`src/rtl/immediate_encode_pkg.sv`:
```
// Shared encodings for the immediate packer: IMM_SEL codes and error codes.
package immediate_encode_pkg;

  localparam logic [2:0] IMM_I_SIGNED   = 3'd0;
  localparam logic [2:0] IMM_I_UNSIGNED = 3'd1;
  localparam logic [2:0] IMM_I_SHIFT    = 3'd2;
  localparam logic [2:0] IMM_S          = 3'd3;
  localparam logic [2:0] IMM_B          = 3'd4;
  localparam logic [2:0] IMM_U          = 3'd5;
  localparam logic [2:0] IMM_J          = 3'd6;

  typedef enum logic [1:0] {
    ERR_NONE  = 2'd0,
    ERR_RANGE = 2'd1,
    ERR_ALIGN = 2'd2,
    ERR_SEL   = 2'd3
  } err_code_e;

endpackage

```
`src/rtl/immediate_encode_range_check.sv`:
```
// Combinational legality check of an immediate against the decoder's sign/zero extension rules.
module imm_range_check
  import immediate_encode_pkg::*;
(
  input  logic [31:0] i_imm,
  input  logic [2:0]  i_imm_sel,
  output logic        o_err,
  output logic [1:0]  o_err_code
);

  logic w_hi20_uni;
  logic w_hi21_uni;
  logic w_hi12_uni;

  // A field is representable only if the bits above it replicate its sign bit.
  assign w_hi20_uni = (&i_imm[31:12]) || !(|i_imm[31:12]);
  assign w_hi21_uni = (&i_imm[31:11]) || !(|i_imm[31:11]);
  assign w_hi12_uni = (&i_imm[31:20]) || !(|i_imm[31:20]);

  always_comb begin
    o_err_code = ERR_NONE;
    case (i_imm_sel)
      IMM_U:          if (i_imm[11:0] != 12'd0) o_err_code = ERR_RANGE;
      IMM_J: begin
        if (i_imm[0])         o_err_code = ERR_ALIGN;
        else if (!w_hi12_uni) o_err_code = ERR_RANGE;
      end
      IMM_B: begin
        if (i_imm[0])         o_err_code = ERR_ALIGN;
        else if (!w_hi20_uni) o_err_code = ERR_RANGE;
      end
      IMM_S, IMM_I_SIGNED: if (!w_hi21_uni) o_err_code = ERR_RANGE;
      IMM_I_UNSIGNED: if (i_imm[31:12] != 20'd0) o_err_code = ERR_RANGE;
      IMM_I_SHIFT:    if (i_imm[31:5] != 27'd0) o_err_code = ERR_RANGE;
      default:        o_err_code = ERR_SEL;
    endcase
  end

  assign o_err = (o_err_code != ERR_NONE);

endmodule

```
`src/rtl/immediate_encode.sv`:
```
// Two-stage packer scattering an immediate into instruction[31:7], with legality
// checking and a saturating count of errored beats delivered downstream.
module immediate_encode
  import immediate_encode_pkg::*;
#(
  parameter int CNT_W = 8
) (
  input  logic             CLK,
  input  logic             RESETN,
  input  logic             IN_VALID,
  output logic             IN_READY,
  input  logic [31:0]      IMM,
  input  logic [2:0]       IMM_SEL,
  input  logic [24:0]      FIELDS,
  output logic             OUT_VALID,
  input  logic             OUT_READY,
  output logic [24:0]      OUT,
  output logic             ERR,
  output logic [1:0]       ERR_CODE,
  output logic [CNT_W-1:0] ERR_COUNT,
  input  logic             CLR_CNT
);

  logic             r_s1_valid;
  logic [31:0]      r_s1_imm;
  logic [2:0]       r_s1_sel;
  logic [24:0]      r_s1_fields;
  logic             r_out_valid;
  logic [24:0]      r_out;
  logic             r_err;
  logic [1:0]       r_err_code;
  logic [CNT_W-1:0] r_err_count;

  logic             w_s2_free;
  logic             w_err;
  logic [1:0]       w_err_code;
  logic [24:0]      w_packed;

  assign w_s2_free = !r_out_valid || OUT_READY;
  assign IN_READY  = !r_s1_valid || w_s2_free;

  imm_range_check u_check (
    .i_imm      (r_s1_imm),
    .i_imm_sel  (r_s1_sel),
    .o_err      (w_err),
    .o_err_code (w_err_code)
  );

  // Bits outside the immediate's positions pass through from FIELDS.
  always_comb begin
    w_packed = r_s1_fields;
    case (r_s1_sel)
      IMM_U: w_packed[24:5] = r_s1_imm[31:12];
      IMM_J: begin
        w_packed[24]    = r_s1_imm[20];
        w_packed[23:14] = r_s1_imm[10:1];
        w_packed[13]    = r_s1_imm[11];
        w_packed[12:5]  = r_s1_imm[19:12];
      end
      IMM_B: begin
        w_packed[24]    = r_s1_imm[12];
        w_packed[23:18] = r_s1_imm[10:5];
        w_packed[4:1]   = r_s1_imm[4:1];
        w_packed[0]     = r_s1_imm[11];
      end
      IMM_S: begin
        w_packed[24:18] = r_s1_imm[11:5];
        w_packed[4:0]   = r_s1_imm[4:0];
      end
      IMM_I_SIGNED, IMM_I_UNSIGNED: w_packed[24:13] = r_s1_imm[11:0];
      IMM_I_SHIFT:  w_packed[17:13] = r_s1_imm[4:0];
      default: ;
    endcase
  end

  always_ff @(posedge CLK or negedge RESETN) begin
    if (!RESETN) begin
      r_s1_valid  <= 1'b0;
      r_s1_imm    <= '0;
      r_s1_sel    <= '0;
      r_s1_fields <= '0;
    end else if (IN_READY) begin
      r_s1_valid <= IN_VALID;
      if (IN_VALID) begin
        r_s1_imm    <= IMM;
        r_s1_sel    <= IMM_SEL;
        r_s1_fields <= FIELDS;
      end
    end
  end

  always_ff @(posedge CLK or negedge RESETN) begin
    if (!RESETN) begin
      r_out_valid <= 1'b0;
      r_out       <= '0;
      r_err       <= 1'b0;
      r_err_code  <= ERR_NONE;
    end else if (w_s2_free) begin
      r_out_valid <= r_s1_valid;
      if (r_s1_valid) begin
        r_out      <= w_packed;
        r_err      <= w_err;
        r_err_code <= w_err_code;
      end
    end
  end

  // Clear takes precedence over a coincident increment.
  always_ff @(posedge CLK or negedge RESETN) begin
    if (!RESETN) begin
      r_err_count <= '0;
    end else if (CLR_CNT) begin
      r_err_count <= '0;
    end else if (r_out_valid && OUT_READY && r_err && (r_err_count != {CNT_W{1'b1}})) begin
      r_err_count <= r_err_count + CNT_W'(1);
    end
  end

  assign OUT_VALID = r_out_valid;
  assign OUT       = r_out;
  assign ERR       = r_err;
  assign ERR_CODE  = r_err_code;
  assign ERR_COUNT = r_err_count;

endmodule

```
`config.mk`:
```
export PLATFORM = asap7
export DESIGN_NAME = immediate_encode
export DESIGN_NICKNAME = d
export VERILOG_FILES = /design/src/rtl/immediate_encode_pkg.sv /design/src/rtl/immediate_encode_range_check.sv /design/src/rtl/immediate_encode.sv
export SDC_FILE = /design/constraint.sdc
export NUM_CORES = 1
export LEC_CHECK = 0
export BUFFER_PORTS_ARGS = -buffer_cell BUFx2_ASAP7_75t_R
export CORE_ASPECT_RATIO = 0.8
export CORE_MARGIN = 1
export CORE_UTILIZATION = 60
export CORNER = TC
export DETAILED_ROUTE_END_ITERATION = 10
export GPL_TIMING_DRIVEN = 0
export PLACE_DENSITY = 0.86
export SLEW_MARGIN = 20
export SYNTH_ARGS = -nofsm -noshare
export SYNTH_HDL_FRONTEND = slang
export SYNTH_SLANG_ARGS = --single-unit
```
`constraint.sdc`:
```
# times in ps, capacitances in fF
create_clock -name CLK -period 400 [get_ports CLK]
set_clock_uncertainty 15 [all_clocks]
set_input_delay 0 -clock CLK [delete_from_list [all_inputs] [get_ports CLK]]
set_output_delay 0 -clock CLK [all_outputs]
set_load 5 [all_outputs]
```
==> impl_results.md, run 1 <==
- Status: complete, but fails checks
- Failing checks: hold timing
- Sw frac: 39.3%
- Multi-input gate area: 29.6 µm²
- Setup TNS: 0 ps
- Die height: 11.7 µm
- Max Fclk: 2.95 GHz
- Wirelength per Cell: 2.68 µm
- Antenna Nets Post-Route: 0
- Avg Cell Area, Syn: 0.151 µm²
- Power density over cell area: 8340 mW/mm²
- Largest net degree at the start of global routing: 37
- Worst setup SP type: register
- Hold Fails Final Rpt: 2
- Final setup viols: 0
- Max-Cap Viols: 0
- Diode count: 0
- Detailed-route via count: 7726
- Crit path DAT: between 300 and 400 ps
- Register Area: ~37 µm²
- Worst EP required: 437 ps
- Post-synthesis sequential area ratio: 52.2%
- Worst path most repeated cell: BUFx2
- GRT overflow: 0
- Cts hold-fix bufs: 152
- Final Cycle Share: 84.8%
- Boundary Pins: 103
- Row cnt: 35
- Core area: 115 µm²
- Layout area overhead: 49.2%
- Fin crit period: 339 ps
- First-pass GRT wire length: 3.04 mm
- Slowest cell on the critical path: DFFASRHQNx1
- Max-slew violations: 0
- Root Driver: BUFx4
- Critical path, cell by cell: OR3x1 > AND2x2 > BUFx3 > BUFx2 > NOR2x1 > AO21x1 > BUFx2
- Relative slew slack: 54.5%
- Synth Instances: 471
- Crit path largest cell delay: 88 ps
- Filler cells: 276
- Placement Cell Area: 85.4 µm²
- # H-tree levels: 3
- Synth Register Bits: 98
- Routed Wire Length: 2.72 mm
- Int Power: 537 µW
- Worst-Margin Slew: approximately 150 ps
- Detailed Route Iter0 Violations: 274
- Vias in the first global route: 5949
- Critical Path Fanout Max: 10
- Count of buffers from port buffering: 100
- Clock transition at the registers of the reported paths: 33 ps
- Post CTS Setup Buffer Count: 0
- GP Congestion: roughly 0.57
- Die span in x: 14.2 µm
- CTS tree: built
- Final Net Count: a little over 1000
- TritonCTS Buffers: 9
- GR Util All Layers: 14.7%
- Path type of the worst setup path: register to register
- Synth Cell Area: 71.2 µm²
- First drt pass iteration count: 4
- RSZ-0062 raised after global routing: false
- Starting Density: 62.0%
- DRC viols: 0
- Post-Layout Inst Area: 106 µm²
- Min Hold Slack: -0.653 ps
- CP Capture Type: register
- Worst vdd ir: around 0.0035 V
- Psw: roughly 350 µW
- Flop pwr share: 39.4%
- Resize count post-CTS: 0
- Warnings from Yosys: 1
- Sink Count: 98
- Post-synthesis cell type count: 35
- Share of cells above drive strength 1: 49.2%
- Comb pwr share: 40.6%
- Leak: 0.0717 µW
- Min-Delay Path Class: input port to register
- Clk buf depth: 2
- DR vias/cell: 7.60
- Die ar.: between 150 and 200 µm²
- Worst-Skew Late Latency: between 60 and 70 ps
- Clock share of power: 19.9%
- Hpwl dp: between 1 and 1.5 mm
-- state kept, by name (all words and copies together) (netlist names) --
register and count:
ERR 1, ERR_CODE 2, ERR_COUNT 8, OUT 25, OUT_VALID 1, r_s1_fields 25
r_s1_imm 32, r_s1_sel 3, r_s1_valid 1
-- synth_stat cells, drive strengths merged --
cell | number | area share (%)
DFFASRHQN | 98 | 52
AO21 | 77 | 9.5
NOR2 | 58 | 7.2
INV | 55 | 3.4
BUF | 26 | 2.8
NAND2 | 21 | 2.7
AND3 | 16 | 2.0
OR3 | 13 | 1.6
OA21 | 11 | 1.6
AND4 | 10 | 1.4
OA22 | 10 | 2.0
AND2 | 9 | 1.1
OA211 | 9 | 1.5
OR4 | 9 | 1.3
AOI22 | 8 | 1.6
AOI21 | 7 | 1.1
AOI211 | 6 | 1.5
OA222 | 6 | 1.5
OR2 | 6 | 0.74
OR5 | 3 | 0.49
XNOR2 | 3 | 0.70
AND5 | 2 | 0.33
AO31 | 2 | 0.66
OAI21 | 2 | 0.33
AO211 | 1 | 0.33
AO32 | 1 | 0.16
NOR3 | 1 | 0.23
TIEHI | 1 | 0.061
-- worst paths after layout --
kind / from / endpoint / slack, ps / cells past startpoint
worst max-delay path: OUT_VALID / r_s1_imm[25] / 61 / 7
worst min-delay path: FIELDS[3] / r_s1_fields[3] / -0.7 / 6
worst max register to register: OUT_VALID / r_s1_imm[25] / 61 / 7
worst min register to register: OUT[22] / OUT[22] / 44 / 1
max in group asynchronous: RESETN / ERR_COUNT[2] / 228 / 8
min in group asynchronous: RESETN / r_s1_imm[22] / 10 / 6
-- through the flow --
stage | util [%] | worst slack (ps) | power [µW] | std cells | hold WS [ps]
2_1_floorplan | - | 129 | 552 | 568 | -36.2
6_report | 92.5 | 61.0 | 885 | 1016 | -0.653
5_1_grt | 92.5 | 61.4 | 897 | 1016 | -0.383
3_5_place_dp | 74.4 | 107 | 623 | 740 | -2.10
4_1_cts | 85.6 | 85.9 | 822 | 907 | -62.6
3_3_place_gp | 73.8 | 112 | 617 | 738 | 6.90
-- power groups by stage --
stage               combinational, µW  clock (µW)  sequential, µW
global placement                  268           0             348
global route                      368         179             350
floorplan                         211           0             341
finish                            360         177             349
CTS                               313         168             341
detailed placement                274           0             349
-- layout make-up --
type,instances,share of cell area (%)
Buffer,26,1.88
Tap cell,70,1.92
Inverter,55,2.29
Tie cell,98,4.04
Timing Repair Buffer,363,25.4
Clock buffer,12,1.41
Sequential cell,98,35.0
Clock inverter,3,0.233
Multi-Input combinational cell,291,27.8
-- metal layers --
metal / track usage, % / vias up / routed length (µm)
M1: - / 2454 / -
M2: 31.3 / 3756 / 620
M3: 31.1 / 1248 / 1320
M4: 4.67 / 251 / 528
M5: 5.05 / 11 / 234
M6: 0 / 6 / 7
M7: 0 / - / 7
-- cells by family (layout without fill, tap and decap cells) --
kind of cell              Yosys count  count (layout)  share of synthesized area (%)
xor gates and xnor gates            3               3                          0.696
other                               1              98                         0.0614
and+or+nand+nor                   148             148                           19.1
AOI/OAI and AO/OA                 140             140                           21.8
DFF                                98              98                           52.2
buffers and inverters              81             459                           6.23
-- critical path, delay by kind of cell, from the launching register on --
family / cells / cell delay (ps)
buffers and inverters: 3 / 96
AO/OA/AOI/OAI: 1 / 20
flip-flops: 1 / 88
AND/OR/NAND/NOR: 3 / 99
-- layout by cell type (no fill, tap or decap), types with 10 or more instances in the layout --
master and count:
NOR2x1 57, BUFx2 381, INVx1 53, AND4x1 10, OA22x2 10, TIEHIx1 98, AO21x1 77, AND3x1 16
OA21x2 11, DFFASRHQNx1 98, OR3x1 12, NAND2x1 20
(Power assumes the default switching activity.)
==> inputs of run 2 (changes only) <==
Settings changed: CORE_UTILIZATION 60 to 51, PLACE_DENSITY 0.86 to 0.78.
Clock period 400 ps to 295 ps, I/O delays scaled along.
==> run 2 against run 1 <==
Effect of this change:
- the flow now finishes without violations
- routed wire length down 29%
- sequential cell count is the same
- register-to-register slack worse by 59 ps
- total power grew 32%
- clock power rose by 37%
- critical path type unchanged
- critical endpoint is now OUT[12]
==> impl_results.md, run 2 (synthesis results as in run 1) <==
- First drt pass iteration count: 4 (unchanged)
- Relative slew slack: 75.7% (+21 points)
- Core area: 135 µm² (+18%)
- GP Congestion: 0.570 (-0.80%)
- Status: completed
- Vias in the first global route: 5603 (-5.8%)
- Max Fclk: 3.42 GHz (+16%)
- M3 routed WL: 989 µm (-25%)
- Clk buf depth: 2 (unchanged)
- Filler cells: 559 (+100%)
- CP Capture Type: register
- Critical Path Fanout Max: 10 (unchanged)
- Commonest non-fill, non-tap cell in the layout: BUFx2
- Leak: 0.0733 µW (+2.3%)
- # H-tree levels: 3 (unchanged)
- Critical path, cell by cell: XNOR2x2 > OR2x2 > BUFx3 > BUFx4f > NAND2x1 > OA211x2 > AO21x1
- Biggest register: r_s1_imm
- Share of the core filled with cells: 79.7% (-13 points)
- Placement Cell Area: 85.7 µm² (+0.36%)
- WL M4: 269 µm (-49%)
- Crit path DAT: 327 ps (-49 ps)
- Wirelength per Cell: 1.85 µm (-31%)
- Layout area overhead: 51.4%
- CTS tree: built
- Clock transition at the registers of the reported paths: 29 ps (-3 ps)
- Diode count: 0 (unchanged)
- Sink Count: 98 (unchanged)
- Max-Cap Viols: 0 (unchanged)
- Die height: 12.6 µm (+7.0%)
- Largest net degree at the start of global routing: 47 (+27%)
- Root Driver: BUFx4
- Min-Delay Path Class: input port to register
- Die span in x: 15.2 µm (+7.3%)
- Min Hold Slack: 2.37 ps (+3.02 ps)
- Post-Layout Inst Area: 108 µm² (+1.5%)
- Share of cells above drive strength 1: 49.9% (+0.74 points)
- Starting Density: 52.7% (-9.3 points)
- Row cnt: 38 (+8.6%)
- Power density over cell area: 10800 mW/mm² (+30%)
- DRC viols: 0 (unchanged)
- Path type of the worst setup path: register to register
- Setup TNS: 0 ps (unchanged)
- Final setup viols: 0 (unchanged)
- Worst setup SP type: register
- GR Util All Layers: 10.6% (-4.1 points)
- Crit path buf inv count: 2 (-1)
- Max reg flops: 32 (unchanged)
- Detailed Route Iter0 Violations: 214 (-22%)
- Count of buffers from port buffering: 100 (unchanged)
- Max-slew violations: 0 (unchanged)
- First-pass GRT wire length: 2.64 mm (-13%)
- Worst EP required: 329 ps (-108 ps)
- M2 WL: 594 µm (-4.2%)
- Hpwl dp: 1.18 mm (+0.38%)
- Critical path's top delay family: flip-flops
- Fin crit period: 293 ps (-46.4 ps)
- Boundary Pins: 103 (unchanged)
- Routed Wire Length: 1.92 mm (-29%)
- Antenna Nets Post-Route: 0 (unchanged)
- TritonCTS Buffers: 9 (unchanged)
- Most frequent cells in the layout: BUFx2, DFFASRHQNx1, TIEHIx1, AO21x1, NOR2x1
- Slowest cell on the critical path: DFFASRHQNx1
- Crit path largest cell delay: 73 ps (-15 ps)
- Worst-Skew Late Latency: 67 ps (-2 ps)
- GRT overflow: 0 (unchanged)
- Hold Fails Final Rpt: 0 (-2)
- Worst-Margin Slew: 77.9 ps (-67.9 ps)
- Final Net Count: 1021 (+1.4%)
- Worst vdd ir: 0.00358 V (+2.3%)
- DR vias/cell: 6.53 (-14%)
- Die ar.: 191 µm² (+15%)
- Detailed-route via count: 6769 (-12%)
- Final Cycle Share: 99.2% (+14 points)
[run 2: worst paths after layout]
| check | depth (start not counted) | slack, ps | start | end |
|---|---|---|---|---|
| worst max-delay path | 7 | 2 | r_s1_sel[0] | OUT[12] |
| worst min-delay path | 6 | 2 | IMM[2] | r_s1_imm[2] |
| worst max register to register | 7 | 2 | r_s1_sel[0] | OUT[12] |
| worst min register to register | 1 | 42 | ERR_CODE[0] | ERR_CODE[0] |
| max in group asynchronous | 8 | 138 | RESETN | ERR_COUNT[2] |
| min in group asynchronous | 6 | 6 | RESETN | r_s1_imm[7] |
[run 2: per-layer routing]
metal / share of wire [%] / vias to the layer above / global-route usage (%)
M7: 0 / - / 0
M6: 0 / 0 / 0
M5: 3.5 / 0 / 3.20
M4: 14 / 80 / 3.67
M3: 52 / 654 / 20.6
M2: 31 / 3553 / 24.7
M1: - / 2482 / -
[run 2: final cells by class]
| type | instances | area, µm² | share of cell area (%) |
|---|---|---|---|
| buffer | 26 | 2.07 | 1.92 |
| clock buffer | 13 | 1.71 | 1.58 |
| clock inverter | 2 | 0.190 | 0.176 |
| inverter | 55 | 2.43 | 2.26 |
| multi-input combinational | 291 | 29.6 | 27.4 |
| sequential | 98 | 37.1 | 34.5 |
| tap | 76 | 2.22 | 2.06 |
| tie | 98 | 4.29 | 3.98 |
| timing repair buffer | 377 | 28.2 | 26.1 |
[run 2: timing repair]
item                       CTS  global route
gates cloned                 0             0
resized for setup            0             2
hold buffers               154           118
setup buffers                2             1
setup endpoints to repair    8            12
hold endpoints to repair   170            59
[run 2: worst min-delay path, stage by stage]
cell and delay [ps]:
BUFx2 15, BUFx2 17, BUFx2 17, BUFx2 17
BUFx2 17, AO21x1 19
[run 2: power breakdown]
part           leakage, µW  total (µW)  internal (µW)  switching [µW]
registers           0.0169         466            406            60.3
clock network      0.00246         242            113             129
logic               0.0540         457            219             238
[run 2: per-stage QoR]
step | setup WS [ps] | power [µW] | std cells
2_1_floorplan | 24.4 | 748 | 568
3_3_place_gp | 4.03 | 838 | 744
3_5_place_dp | 0.602 | 846 | 746
4_1_cts | 1.69 | 1120 | 917
5_1_grt | -3.39 | 1200 | 1036
6_report | 2.39 | 1160 | 1036
==> inputs of run 3 (changes only) <==
Settings changed: BUFFER_PORTS_ARGS -buffer_cell BUFx2_ASAP7_75t_R to unset, CORE_UTILIZATION 51 to 57, DONT_BUFFER_PORTS set to 1, GPL_ROUTABILITY_DRIVEN set to 0.
==> run 3 against run 2 <==
Effect of this change:
- critical path type unchanged
- the flow now finishes with violations (hold timing)
- cell count decreased by 7.9%
- hold slack lost 32 ps
- routed wire length is 5.8% higher
- sequential power about the same
- sequential share of layout area increased by 2.1 points
==> impl_results.md, run 3 (synthesis results as in run 1) <==
- Status: complete, but fails checks
- Failing checks: hold timing
- DR vias/cell: 6.91 (+5.8%)
- Starting Density: 59.0% (+6.3 points)
- Fin crit period: 291 ps (-1.46 ps)
- Sink Count: 98 (unchanged)
- Detailed Route Iter0 Violations: 123 (-43%)
- # H-tree levels: 3 (unchanged)
- CP Capture Type: register
- Leak: 0.0669 µW (-8.7%)
- Layout area overhead: 42.8%
- Wirelength per Cell: 2.13 µm (+15%)
- Most frequent cells in the layout: BUFx2, DFFASRHQNx1, TIEHIx1, AO21x1, NOR2x1
- Max-slew violations: 0 (unchanged)
- Share of the core filled with cells: 84.2% (+4.5 points)
- GRT overflow: 0 (unchanged)
- Hold Fails Final Rpt: 18 (+18)
- Detailed-route via count: 6595 (-2.6%)
- Antenna Nets Post-Route: 0 (unchanged)
- Crit path DAT: 328 ps (+2 ps)
- Min Hold Slack: -29.9 ps (-32.3 ps)
- Clk buf depth: 2 (unchanged)
- Root Driver: BUFx4
- Die ar.: 174 µm² (-9.0%)
- Worst vdd ir: 0.00404 V (+13%)
- Count of buffers from port buffering: 0 (-100%)
- TritonCTS Buffers: 9 (unchanged)
- Die height: 12.0 µm (-4.5%)
- Boundary Pins: 103 (unchanged)
- DRC viols: 0 (unchanged)
- CTS tree: built
- Diode count: 0 (unchanged)
- Hpwl dp: 1.13 mm (-4.0%)
- Pre-CTS setup slack: 6.53 ps (+5.93 ps)
- Core area: 121 µm² (-11%)
- Max reg flops: 32 (unchanged)
- First drt pass iteration count: 4 (unchanged)
- Final setup viols: 0 (unchanged)
- Final Net Count: 942 (-7.7%)
- Relative slew slack: 50.1% (-26 points)
- Largest net degree at the start of global routing: 99 (+110%)
- Max Fclk: 3.43 GHz (+0.50%)
- Critical Path Fanout Max: 5 (-5)
- Die span in x: 14.5 µm (-4.7%)
- Max-Cap Viols: 0 (unchanged)
- Power density over cell area: 11100 mW/mm² (+2.4%)
- Worst-Skew Late Latency: 68 ps (about the same)
- Total power: 1130 µW (-3.4%)
- Biggest register: r_s1_imm
- Placement Cell Area: 77.5 µm² (-9.6%)
- Worst-Margin Slew: 160 ps (+81.7 ps)
- Vias in the first global route: 5189 (-7.4%)
- Final Cycle Share: 98.7% (-0.49 points)
- Row cnt: 36 (-5.3%)
- Path type of the worst setup path: register to register
- GR Util All Layers: 11.3% (+0.77 points)
- Commonest non-fill, non-tap cell in the layout: BUFx2
- Min-Delay Path Class: input port to register
- Clock transition at the registers of the reported paths: 31 ps (+2 ps)
- Routed Wire Length: 2.03 mm (+5.8%)
- First-pass GRT wire length: 2.57 mm (-2.9%)
- Worst setup SP type: register
- Worst EP required: 332 ps (+3 ps)
- Setup TNS: 0 ps (unchanged)
- Share of cells above drive strength 1: 45.6% (-4.3 points)
- Post-Layout Inst Area: 102 µm² (-5.7%)
- Setup slack after layout: 3.85 ps (+1.46 ps)
[run 3: through the flow]
step           std cells  hold slack, ps
3_5_place_dp         640           -34.7
5_1_grt              954           -32.5
4_1_cts              788           -64.5
2_1_floorplan        568           -36.2
6_report             954           -29.9
3_3_place_gp         640           -33.9
[run 3: what timing repair did]
action	4_1_cts	5_1_grt
hold buffers	132	160
setup endpoints to repair	0	24
setup buffers	0	6
endpoints found under the hold margin	196	65
[run 3: worst max-delay path, stage by stage (launching register included)]
cell,delay [ps]
DFFASRHQNx1,75
BUFx3,29
OR5x1,57
OR5x1,60
XNOR2x1,30
NOR2x2,11
[run 3: cell type report]
cell class,count,area (µm²)
Buffer,26,2.07
Clock buffer,14,1.81
Clock inverter,2,0.160
Fill cell,490,19.1
Inverter,55,2.43
Multi-Input combinational cell,291,29.6
Sequential cell,98,37.1
Tap cell,72,2.10
Tie cell,98,4.29
Timing Repair Buffer,298,22.1
[run 3: worst paths after layout]
check	start	depth (start not counted)	to	slack [ps]
max	OUT_VALID	5	ERR_COUNT[6]	4
min	FIELDS[11]	4	r_s1_fields[11]	-30
max reg2reg	OUT_VALID	5	ERR_COUNT[6]	4
min reg2reg	OUT[18]	1	OUT[18]	43
max in group asynchronous	RESETN	6	r_s1_fields[6]	198
min in group asynchronous	RESETN	6	r_s1_fields[22]	9
[run 3: routing by layer]
layer	vias up	routed length (µm)	track usage [%]
M1	2325	-	-
M7	-	0	0
M6	0	2	0
M5	2	107	3.08
M3	700	1030	22.5
M4	126	293	4.20
M2	3442	594	26.1
[run 3: power breakdown]
part	switching [µW]	total, µW	leakage, µW	internal, µW
clock network	132	250	0.00255	118
logic	229	408	0.0475	179
registers	60.7	466	0.0169	406
total	422	1130	0.0669	703
